$ cat src/rtl/agc_word_decoder.sv
// ---------------------------------------------------------------------------
// agc_word_decoder
//
// Decodes one 15-bit AGC one's-complement word (bit 14 = sign, bits 13:0 =
// data) into sign, magnitude and two's-complement form. It also compares the
// word against a reference word. The magnitude compare is bit-serial: it
// scans from bit 13 down to bit 0, one bit per clock. An operand pair is
// accepted only in IDLE. The result is held in DONE until the consumer takes
// it.
//
// Configuration macro:
//   AGC_DEC_EARLY_EXIT_EN - when defined, the compare stops on the first
//                           differing magnitude bit instead of always
//                           scanning all 14 bits. Results are identical;
//                           only the latency changes.
//
// Ports:
//   clk, rst_n    rising-edge clock, asynchronous active-low reset
//   in_valid      operand pair offered
//   in_ready      high only in IDLE
//   in_word       word to decode (15 bits)
//   in_ref        reference word for the compare (15 bits)
//   out_valid     result available (DONE)
//   out_ready     consumer accepts the result
//   out_sign      effective sign (0 for either zero)
//   out_mag       14-bit magnitude
//   out_twos      15-bit two's-complement equivalent of in_word
//   out_negzero   in_word was negative zero (15'h7FFF)
//   out_gt        in_word > in_ref, signed one's-complement
//   busy          high only while the compare runs (CMP)
// ---------------------------------------------------------------------------
module agc_word_decoder (
    input  logic        clk,
    input  logic        rst_n,
    input  logic        in_valid,
    output logic        in_ready,
    input  logic [14:0] in_word,
    input  logic [14:0] in_ref,
    output logic        out_valid,
    input  logic        out_ready,
    output logic        out_sign,
    output logic [13:0] out_mag,
    output logic [14:0] out_twos,
    output logic        out_negzero,
    output logic        out_gt,
    output logic        busy
);

    typedef enum logic [1:0] {IDLE, CMP, DONE} state_t;

    state_t      state, state_nxt;
    logic [14:0] word_q, ref_q;
    logic [3:0]  bit_idx;
    logic        mag_gt, mag_lt;

    logic [13:0] mag_w, mag_r;
    logic        sign_w, sign_r;
    logic        bit_w, bit_r;
    logic        bit_diff, last_bit, cmp_end, accept, done;
    logic        gt_comb;

    // A negative word stores its magnitude inverted. Negative zero therefore
    // decodes to magnitude 0, and its effective sign is forced to 0 below.
    assign mag_w  = word_q[14] ? ~word_q[13:0] : word_q[13:0];
    assign mag_r  = ref_q[14]  ? ~ref_q[13:0]  : ref_q[13:0];
    assign sign_w = word_q[14] && (mag_w != 14'd0);
    assign sign_r = ref_q[14]  && (mag_r != 14'd0);

    assign bit_w    = mag_w[bit_idx];
    assign bit_r    = mag_r[bit_idx];
    // The first differing bit decides the compare; later bits are ignored.
    assign bit_diff = (bit_w != bit_r) && !mag_gt && !mag_lt;
    assign last_bit = (bit_idx == 4'd0);

`ifdef AGC_DEC_EARLY_EXIT_EN
    assign cmp_end = last_bit || bit_diff;
`else
    assign cmp_end = last_bit;
`endif

    assign accept = in_valid && (state == IDLE);
    assign done   = (state == DONE);

    // Handshake and status come straight from the state. Reset moves the
    // state to IDLE at once, so every output drops to its reset value
    // without waiting for a clock edge.
    assign in_ready  = (state == IDLE);
    assign busy      = (state == CMP);
    assign out_valid = done;

    // Next-state logic.
    always_comb begin
        // NOTE: assign a default first so that no path through the block leaves state_nxt unassigned, which would infer a latch.
        state_nxt = state;
        unique case (state)
            IDLE:    if (in_valid) state_nxt = CMP;
            CMP:     if (cmp_end)  state_nxt = DONE;
            DONE:    if (out_ready) state_nxt = IDLE;
            default: state_nxt = IDLE;
        endcase
    end

    // State register plus the operand and compare datapath.
    // NOTE: every register, including the operand latches, has the asynchronous reset, so no stale operand can be seen after reset.
    always_ff @(posedge clk or negedge rst_n) begin
        if (!rst_n) begin
            state   <= IDLE;
            word_q  <= 15'd0;
            ref_q   <= 15'd0;
            bit_idx <= 4'd0;
            mag_gt  <= 1'b0;
            mag_lt  <= 1'b0;
        end else begin
            // NOTE: non-blocking assignments keep every register update in this block based on the values from before the edge.
            state <= state_nxt;
            if (accept) begin
                word_q  <= in_word;
                ref_q   <= in_ref;
                bit_idx <= 4'd13;
                mag_gt  <= 1'b0;
                mag_lt  <= 1'b0;
            end else if (state == CMP) begin
                if (bit_diff) begin
                    mag_gt <= bit_w;
                    mag_lt <= bit_r;
                end
                if (!last_bit) bit_idx <= bit_idx - 4'd1;
            end
        end
    end

    // Signed compare. Zeros of either sign are equal. A sign difference
    // decides the result directly. Between two negatives, the larger
    // magnitude is the smaller value.
    always_comb begin
        gt_comb = 1'b0;
        if ((mag_w == 14'd0) && (mag_r == 14'd0))
            gt_comb = 1'b0;
        else if (sign_w != sign_r)
            gt_comb = !sign_w;
        else if (!sign_w)
            gt_comb = mag_gt;
        else
            gt_comb = mag_lt;
    end

    // Result outputs are valid only in DONE and are held at zero elsewhere.
    assign out_sign    = done && sign_w;
    assign out_mag     = done ? mag_w : 14'd0;
    assign out_twos    = !done ? 15'd0 :
                         sign_w ? (~{1'b0, mag_w} + 15'd1) : {1'b0, mag_w};
    assign out_negzero = done && (word_q == 15'h7FFF);
    assign out_gt      = done && gt_comb;

endmodule
$ cat config.mk
export PLATFORM = ihp-sg13g2
export DESIGN_NAME = agc_word_decoder
export DESIGN_NICKNAME = d
export VERILOG_FILES = /design/src/rtl/agc_word_decoder.sv
export SDC_FILE = /design/constraint.sdc
export NUM_CORES = 1
export LEC_CHECK = 0
export ABC_AREA = 1
export BUFFER_PORTS_ARGS = -buffer_cell sg13g2_buf_2
export CAP_MARGIN = 20
export CELL_PAD_IN_SITES_DETAIL_PLACEMENT = 1
export CELL_PAD_IN_SITES_GLOBAL_PLACEMENT = 1
export CORE_MARGIN = 35
export CORE_UTILIZATION = 35
export DETAILED_ROUTE_END_ITERATION = 12
export MAX_ROUTING_LAYER = Metal4
export PLACE_DENSITY = 0.71
export SYNTH_ARGS = -nofsm -noshare
export SYNTH_HDL_FRONTEND = slang
export SYNTH_SLANG_ARGS = --single-unit
$ cat constraint.sdc
create_clock -name clk -period 5.1 [get_ports clk]
set_clock_uncertainty 0.15 [all_clocks]
set_input_delay 0.255 -clock clk [delete_from_list [all_inputs] [get_ports clk]]
set_output_delay 0.255 -clock clk [all_outputs]
set_load 0.02 [all_outputs]
==> flow_summary.ini, run 1 <==
[power]
power.leakage_nw = 430
ir_drop_uv = 3010
p_per_area_nw_per_um2 = 281

[critical_path]
reg2regPathDepth = 11
cp-endpoint = out_gt
cp_top_family = simple AND/OR/NAND/NOR gates
max_stage_delay_ns = 0.30
timing.rr.start = word_q[14]$_DFFE_PN0P_
critical_path_class = flop to primary output
cp-end-kind = primary output
rrSetupSlack_ns = 3.25
path_depth = 9
worstPathCellList = xnor2_1, nand3_1, nor3_2, nand4_1, nor3_2, nand3_1, o21ai_1, nor2_1, buf_2
r2r_end = mag_lt$_DFFE_PN0P_
worstPathMaxFanout = 8
start_kind = flop
critical_path_arrival_ns = 2.24
required_ns = 4.70
cp-startpoint = word_q[14]$_DFFE_PN0P_
cp.buffers_inverters = 1
critical_path.slowest_cell = dfrbpq_1

[clocking]
cts_resized = 0
clock_latency_ns = 0.23
max-clock-path-buffers = 2
htreeDepth = 3
cts_made_buffers = 9
ctsRootBufferMaster = buf_4
numClockSinks = 38
cts_setup_buffers = 0
tritoncts = done
cts_hold_buf = 0
path_clk_slew_ns = 0.04

[die]
io_pins = 69
core_um2 = 12300
initial_core_util = 0.360
tap-cell-count = 0
row_count = 29
die_w_um = 183
die_area_um2 = 33300
die-height_um = 183

[placement]
place_area_um2 = 5070
place_inst = 378
post-place-ws_ns = 2.70
gp_congestion = 0.650
dp_hpwl_um = 10000
io_buffers = 68

[routing]
totalWireLength_um = 11700
drtAntennaViolNets = 0
drtIter0Drc = 61
drc_errors = 0
viasPerCell = 5.85
num_vias = 2274
drt-pass1-iter-count = 4
wl_per_cell_um = 30.1

[sta]
worst_pin_slew_ns = 0.380
relSlewSlack = 0.848
setup_violations = 0
drv_fanout = 0
finalSetupTns_ns = 0
rsz0062_at_grt = false
fmax_mhz = 379
slew_violations = 0
min_period_ns = 2.64
hold_viol_final = 0
setup_ws_ns = 2.46
period_share = 0.518

[yosys]
synthCells = 305
synth_seq_area_share = 0.420
synth_area_um2 = 4440
yosys_warnings = 1
synth-seq-cells = 38
synth_cell_types = 25
syn_avg_cell_area_um2 = 14.5
synthesis.nets = 339

[cells_and_area]
fill_cells = 916
final_nets = 423
antenna_cells = 0
drive_gt1_frac = 0.206
stdcell_count = 389
final_area_um2 = 5210
final_cell_mix = 68 x buf_2, 48 x nor2_1, 39 x inv_1
layout_commonest_cell = buf_2
synthToLayoutAreaGrowth_pct = 17.4
fin_util = 0.423

[hold_path]
min_path_type = input pin to flop

[grt]
grt_pass1_vias = 2525
grt_pass1_wl_um = 17700
grt_max_degree = 9
track_usage = 0.0652
grt_overflow = 0
antenna_found_initial = 0

[job]
max_cap_viol_count = 0

[status]
status = finished clean
==> state kept, by name, indices dropped and copies added (netlist names) <==
register  cells
bit_idx       4
mag_gt        1
mag_lt        1
ref_q        15
state         2
word_q       15
==> stage by stage <==
stage	power [mW]	hold slack [ns]
final	1.47	0.0253
after floorplan	1.16	0.137
after global routing	1.57	0.0141
after CTS	1.48	0.0121
after global placement	1.33	0.156
after detailed placement	1.34	0.162
==> cell families after synthesis <==
logic type	count (synthesis)	synth area share
AND/OR/NAND/NOR	122	0.229
AO/OA/AOI/OAI	46	0.101
flip-flops	38	0.420
multiplexers	22	0.0900
buffers and inverters	50	0.0720
XOR/XNOR	27	0.0883
==> synthesized netlist by cell type, drive strengths merged <==
| cell | number | share of area |
|---|---|---|
| nor2 | 48 | 0.079 |
| dfrbpq | 38 | 0.42 |
| inv | 38 | 0.047 |
| a21oi | 25 | 0.051 |
| mux2 | 22 | 0.090 |
| nand2 | 20 | 0.033 |
| xnor2 | 19 | 0.062 |
| nand3 | 17 | 0.035 |
| nor3 | 15 | 0.034 |
| buf | 12 | 0.025 |
| o21ai | 9 | 0.018 |
| a22oi | 8 | 0.020 |
| xor2 | 8 | 0.026 |
| nand2b | 7 | 0.014 |
| nand4 | 5 | 0.012 |
| and2 | 4 | 0.0082 |
| nor2b | 3 | 0.0061 |
| a21o | 2 | 0.0057 |
| a221oi | 2 | 0.0065 |
| nor4 | 2 | 0.0049 |
| nand3b | 1 | 0.0029 |
==> area by class of cell <==
cell class / count / area, um2 / area share
inverters: 38 / 209 / 0.0401
multi-input cells: 217 / 2260 / 0.433
clock inverters: 2 / 10.9 / 0.00209
clock buffers: 9 / 131 / 0.0251
flip-flops and latches: 38 / 1860 / 0.357
repair buffers: 85 / 740 / 0.142
==> metal layers <==
metal,up-vias,global-route usage,wire length (um)
Metal5,-,-,0
Metal4,0,0,195
Metal3,25,0.0814,5560
Metal2,1038,0.110,5950
Metal1,1211,-,-
==> worst min path at each step <==
| stage | to | startpoint | depth (start not counted) |
|---|---|---|---|
| global route | state[1]$_DFFE_PN0P_ | out_ready | 2 |
| floorplan | mag_lt$_DFFE_PN0P_ | mag_lt$_DFFE_PN0P_ | 2 |
| finish | state[1]$_DFFE_PN0P_ | out_ready | 2 |
| global placement | mag_lt$_DFFE_PN0P_ | mag_lt$_DFFE_PN0P_ | 2 |
| detailed placement | mag_gt$_DFFE_PN0P_ | mag_gt$_DFFE_PN0P_ | 2 |
| CTS | state[1]$_DFFE_PN0P_ | out_ready | 2 |
==> worst register-to-register path: stages, from the launching register on <==
cell and delay (ns):
dfrbpq_1 0.30, buf_1 0.23, buf_1 0.23, nor2_1 0.14
nor2_1 0.13, inv_1 0.06, a22oi_1 0.07, a21o_1 0.12
a22oi_1 0.09, nor2_1 0.08, nand2_1 0.06, a21oi_1 0.07
==> where the power goes <==
group / internal (mW) / total [mW] / switching [mW]
Sequential: 0.599 / 0.690 / 0.0905
Clock: 0.0657 / 0.132 / 0.0655
Combinational: 0.272 / 0.643 / 0.371
Total: 0.937 / 1.47 / 0.527
Power figures use the tool's default switching activity.
==> run 2: changes to the inputs <==
- clock period: 5.1 -> 2.8 ns (I/O delays scaled with it)
==> flow_summary.ini, run 2 (same netlist as run 1, synthesis figures left out) <==
[status]
status = finished clean

[routing]
viasPerCell = 5.76
wl_per_cell_um = 28.8
drt-pass1-iter-count = 4
totalWireLength_um = 12200
drtIter0Drc = 85
drc_errors = 0
num_vias = 2441
drtAntennaViolNets = 0

[power]
total_power_mw = 2.71
p_per_area_nw_per_um2 = 470
ir_drop_uv = 4300
power.leakage_nw = 407

[die]
io_pins = 69
die_area_um2 = 33300
tap-cell-count = 0
row_count = 29
core_um2 = 12300
die_w_um = 183
initial_core_util = 0.360
die-height_um = 183

[clocking]
path_clk_slew_ns = 0.05
htreeDepth = 3
ctsRootBufferMaster = buf_4
cts_resized = 0
tritoncts = done
cts_made_buffers = 9
clock_latency_ns = 0.23
numClockSinks = 38
max-clock-path-buffers = 2

[critical_path]
critical_path_arrival_ns = 2.22
cp_top_family = simple AND/OR/NAND/NOR gates
cp-end-kind = primary output
start_kind = flop
cp.buffers_inverters = 4
required_ns = 2.51
worstPathCellList = buf_1, xnor2_1, nand3_1, nor3_2, nand4_1, nor3_2, nand3_1, buf_4, inv_2, nor3_1, nor2_1, buf_2
critical_path.slowest_cell = nand4_1
worstPathMaxFanout = 6
reg2regPathDepth = 8
critical_path_class = flop to primary output
path_depth = 12
max_stage_delay_ns = 0.30

[sta]
hold_viol_final = 0
rsz0062_at_grt = false
fmax_mhz = 398
finalSetupTns_ns = 0
setup_violations = 0
min_period_ns = 2.51
relSlewSlack = 0.849
worst_pin_slew_ns = 0.379
drv_fanout = 0
slew_violations = 0
period_share = 0.897
setup_ws_ns = 0.289

[placement]
dp_hpwl_um = 9960
gp_congestion = 0.646
post-place-ws_ns = 0.456
io_buffers = 68

[hold_path]
hold_depth = 3
min_path_type = input pin to flop

[grt]
track_usage = 0.0676
grt_overflow = 0
grt_pass1_wl_um = 18300
metal3_usage = 0.0810
antenna_found_initial = 0
grt_util_metal4 = 0
grt_pass1_vias = 2721
grtUsagemetal2 = 0.118
busiest_layer = Metal2
grt_max_degree = 9

[cells_and_area]
drive_gt1_frac = 0.191
fill_cells = 874
reg_top3 = ref_q x15, word_q x15, bit_idx x4
final_nets = 458
layout_commonest_cell = buf_2
synthToLayoutAreaGrowth_pct = 29.8
final_cell_mix = 68 x buf_2, 48 x nor2_1, 39 x inv_1
antenna_cells = 0

[job]
max_cap_viol_count = 0
run 2: cell types whose count changed in the layout (fill, tap and decap cells not counted):
| cell | delta |
|---|---|
| dlygate4sd3_1 | +32 |
| buf_4 | +1 |
| buf_1 | +2 |
run 2: what timing repair did:
item,CTS,global route
setup buffers,0,1
hold buffers,32,0
hold endpoints to repair,34,0
setup endpoints to repair,0,3
run 2: cell type report:
type,count,area [um2],area share
timing repair buffer,120,1290,0.224
multi-input combinational,217,2260,0.392
clock buffer,9,131,0.0227
sequential,38,1860,0.323
clock inverter,2,10.9,0.00189
inverter,38,209,0.0362
run 2: layer usage:
layer,wire [um],share of wire,vias to the layer above
Metal1,-,-,1283
Metal2,6300,0.52,1111
Metal3,5630,0.46,47
Metal4,282,0.023,0
Metal5,0,0,-
run 2: path summary, 6_finish.rpt:
kind                       slack (ns)                endpoint              startpoint
hold / removal                   0.09  bit_idx[3]$_DFFE_PN0P_                in_valid
max in group asynchronous        1.64   word_q[1]$_DFFE_PN0P_                   rst_n
hold reg to reg                  0.18    ref_q[5]$_DFFE_PN0P_    ref_q[5]$_DFFE_PN0P_
setup reg to reg                 1.16      mag_gt$_DFFE_PN0P_  word_q[14]$_DFFE_PN0P_
setup / recovery                 0.29                  out_gt  word_q[14]$_DFFE_PN0P_
min in group asynchronous        0.35    ref_q[9]$_DFFE_PN0P_                   rst_n
run 2: worst register-to-register path, stage delays in order, from the launching register on:
cell and delay [ns]:
dfrbpq_1 0.26, buf_1 0.18, buf_1 0.19, xor2_1 0.19, a22oi_1 0.10, a21o_1 0.14
a22oi_1 0.11, nand3_1 0.10, a21oi_1 0.08
run 2: power by group:
| part | switching [mW] | internal, mW |
|---|---|---|
| clock network | 0.125 | 0.120 |
| logic | 0.690 | 0.522 |
| registers | 0.160 | 1.09 |
run 2: per-stage QoR:
step / cells / hold slack (ns) / util / cell area (um2)
floorplan: 305 / 0.0716 / - / 4440
CTS: 423 / 0.0866 / 0.467 / 5740
finish: 424 / 0.0919 / 0.468 / 5760
detailed placement: 380 / 0.145 / 0.413 / 5080
global placement: 380 / 0.137 / 0.413 / 5080
global route: 424 / 0.101 / 0.468 / 5760
==> run 3: changes to the inputs <==
- ABC_AREA: 1 -> not set
- PLACE_DENSITY: 0.71 -> 0.69
==> flow_summary.ini, run 3 <==
[status]
status = finished clean

[hold_path]
whs_endpoint = bit_idx[3]$_DFFE_PN0P_
hp-start = in_valid
hold_depth = 4
min_path_type = input pin to flop

[clocking]
numClockSinks = 38
path_clk_slew_ns = 0.04
tritoncts = done
cts_made_buffers = 9
ctsRootBufferMaster = buf_4
max-clock-path-buffers = 2
cts_setup_buffers = 0
cts_resized = 0
clock_latency_ns = 0.24
htreeDepth = 3

[placement]
gp_congestion = 0.637
dp_hpwl_um = 8890
io_buffers = 68

[yosys]
synth_area_leaders = dfrbpq_1 41%, mux2_1 15%, xnor2_1 6.8%
netlist.area_leader.share = 0.413
yosys_warnings = 1
synth_seq_area_share = 0.413
synthesis.nets = 296
synth_top_cell_by_area = dfrbpq_1
synthCells = 262
synthFlopType = dfrbpq_1
yosys.cell_count.top_type = dfrbpq_1
synth_area_um2 = 4510
yosys-top-cells-count = 38 x dfrbpq_1, 37 x mux2_1, 36 x nor2_1
synth-seq-cells = 38
synth_cell_types = 27
syn_avg_cell_area_um2 = 17.2

[routing]
viasPerCell = 5.87
drtAntennaViolNets = 0
drc_errors = 0
totalWireLength_um = 11300
num_vias = 2220
drtIter0Drc = 73
wl_per_cell_um = 29.8
drt-pass1-iter-count = 4

[cells_and_area]
drive_gt1_frac = 0.204
fin_util = 0.468
final_cell_mix = 68 x buf_2, 38 x dfrbpq_1, 37 x mux2_1
fill_cells = 840
antenna_cells = 0
layout_commonest_cell = buf_2
reg_top3 = ref_q x15, word_q x15, bit_idx x4
final_nets = 412
synthToLayoutAreaGrowth_pct = 29.1

[die]
tap-cell-count = 0
die_area_um2 = 33700
die_w_um = 183
row_count = 29
die-height_um = 183
core_um2 = 12400
io_pins = 69
initial_core_util = 0.363

[sta]
relSlewSlack = 0.875
finalSetupTns_ns = 0
drv_fanout = 0
hold_viol_final = 0
period_share = 0.748
setup_violations = 0
fmax_mhz = 477
rsz0062_at_grt = false
min_period_ns = 2.09
slew_violations = 0
worst_pin_slew_ns = 0.313

[power]
ir_drop_uv = 4370
power.leakage_nw = 418
p_per_area_nw_per_um2 = 467

[critical_path]
rrSetupSlack_ns = 1.17
cp.buffers_inverters = 3
worstPathCellList = buf_1, buf_1, nand3_1, or2_1, a22oi_1, nand4_1, xor2_1, nor2_1, buf_2
timing.rr.start = bit_idx[0]$_DFFE_PN0P_
max_stage_delay_ns = 0.26
reg2regPathDepth = 7
crit_top_cell = buf_1
path_depth = 9
required_ns = 2.51
cp-end-kind = primary output
critical_path_arrival_ns = 1.80
start_kind = flop
r2r_end = mag_gt$_DFFE_PN0P_
critical_path.slowest_cell = a22oi_1
worstPathMaxFanout = 8
critical_path_class = flop to primary output
cp_top_family = buffers and inverters

[job]
max_cap_viol_count = 0

[grt]
grt_max_degree = 9
grt_overflow = 0
grt_pass1_vias = 2375
track_usage = 0.0614
antenna_found_initial = 0
grt_pass1_wl_um = 16700
==> run 3: final cells by class <==
class                   count  area (um2)  area share
multi-input cells         197        2450       0.422
flip-flops and latches     38        1860       0.320
repair buffers            126        1330       0.228
clock buffers               9         131      0.0225
inverters                   6        32.7     0.00561
clock inverters             2        10.9     0.00187
==> run 3: worst max-delay path by stage <==
stage	endpoint	startpoint	slack, ns
after detailed placement	out_twos[13]	word_q[14]$_DFFE_PN0P_	0.93
final	out_twos[13]	word_q[14]$_DFFE_PN0P_	0.71
after floorplan	out_twos[13]	word_q[1]$_DFFE_PN0P_	1.25
after global routing	out_twos[13]	word_q[14]$_DFFE_PN0P_	0.48
after global placement	out_twos[13]	word_q[14]$_DFFE_PN0P_	1.01
after CTS	out_twos[13]	word_q[14]$_DFFE_PN0P_	0.67
==> run 3: stage by stage <==
stage	hold slack, ns	power [mW]	instance area (um2)	setup slack (ns)	std cells
6_report	0.116	2.72	5820	0.705	378
5_1_grt	0.157	2.90	5820	0.482	378
4_1_cts	0.110	2.74	5820	0.669	378
3_5_place_dp	0.151	2.46	5150	0.931	335
3_3_place_gp	0.134	2.44	5150	1.01	335
2_1_floorplan	0.0717	2.18	4510	1.25	262
==> run 3: cells by family after synthesis <==
logic type,count (synthesis),synth area share
compound gates,20,0.0442
mux,42,0.191
buf+inv,27,0.0427
flops,38,0.413
xor+xnor,34,0.110
simple gates,101,0.199
==> run 3: tightest hold or removal path: stages <==
cell     delay (ns)
buf_2          0.06
nand2_1        0.04
buf_1          0.16
nand2_1        0.07
==> run 3: layer usage <==
| metal | routed length, um | vias to the layer above | GRT usage | part of all wire |
|---|---|---|---|---|
| Metal5 | 0 | - | - | 0 |
| Metal4 | 133 | 0 | 0.00233 | 0.012 |
| Metal3 | 5240 | 34 | 0.0727 | 0.46 |
| Metal2 | 5900 | 1003 | 0.106 | 0.52 |
| Metal1 | - | 1183 | - | - |
==> run 3: what timing repair did <==
| item | in CTS | in global routing |
|---|---|---|
| endpoints found under the setup margin | 0 | 0 |
| hold endpoints to repair | 34 | 0 |
| hold buffers | 32 | 0 |
==> run 3: where the power goes <==
part / internal, mW / switching (mW)
registers: 1.11 / 0.260
logic: 0.630 / 0.473
clock network: 0.120 / 0.126
total: 1.86 / 0.859
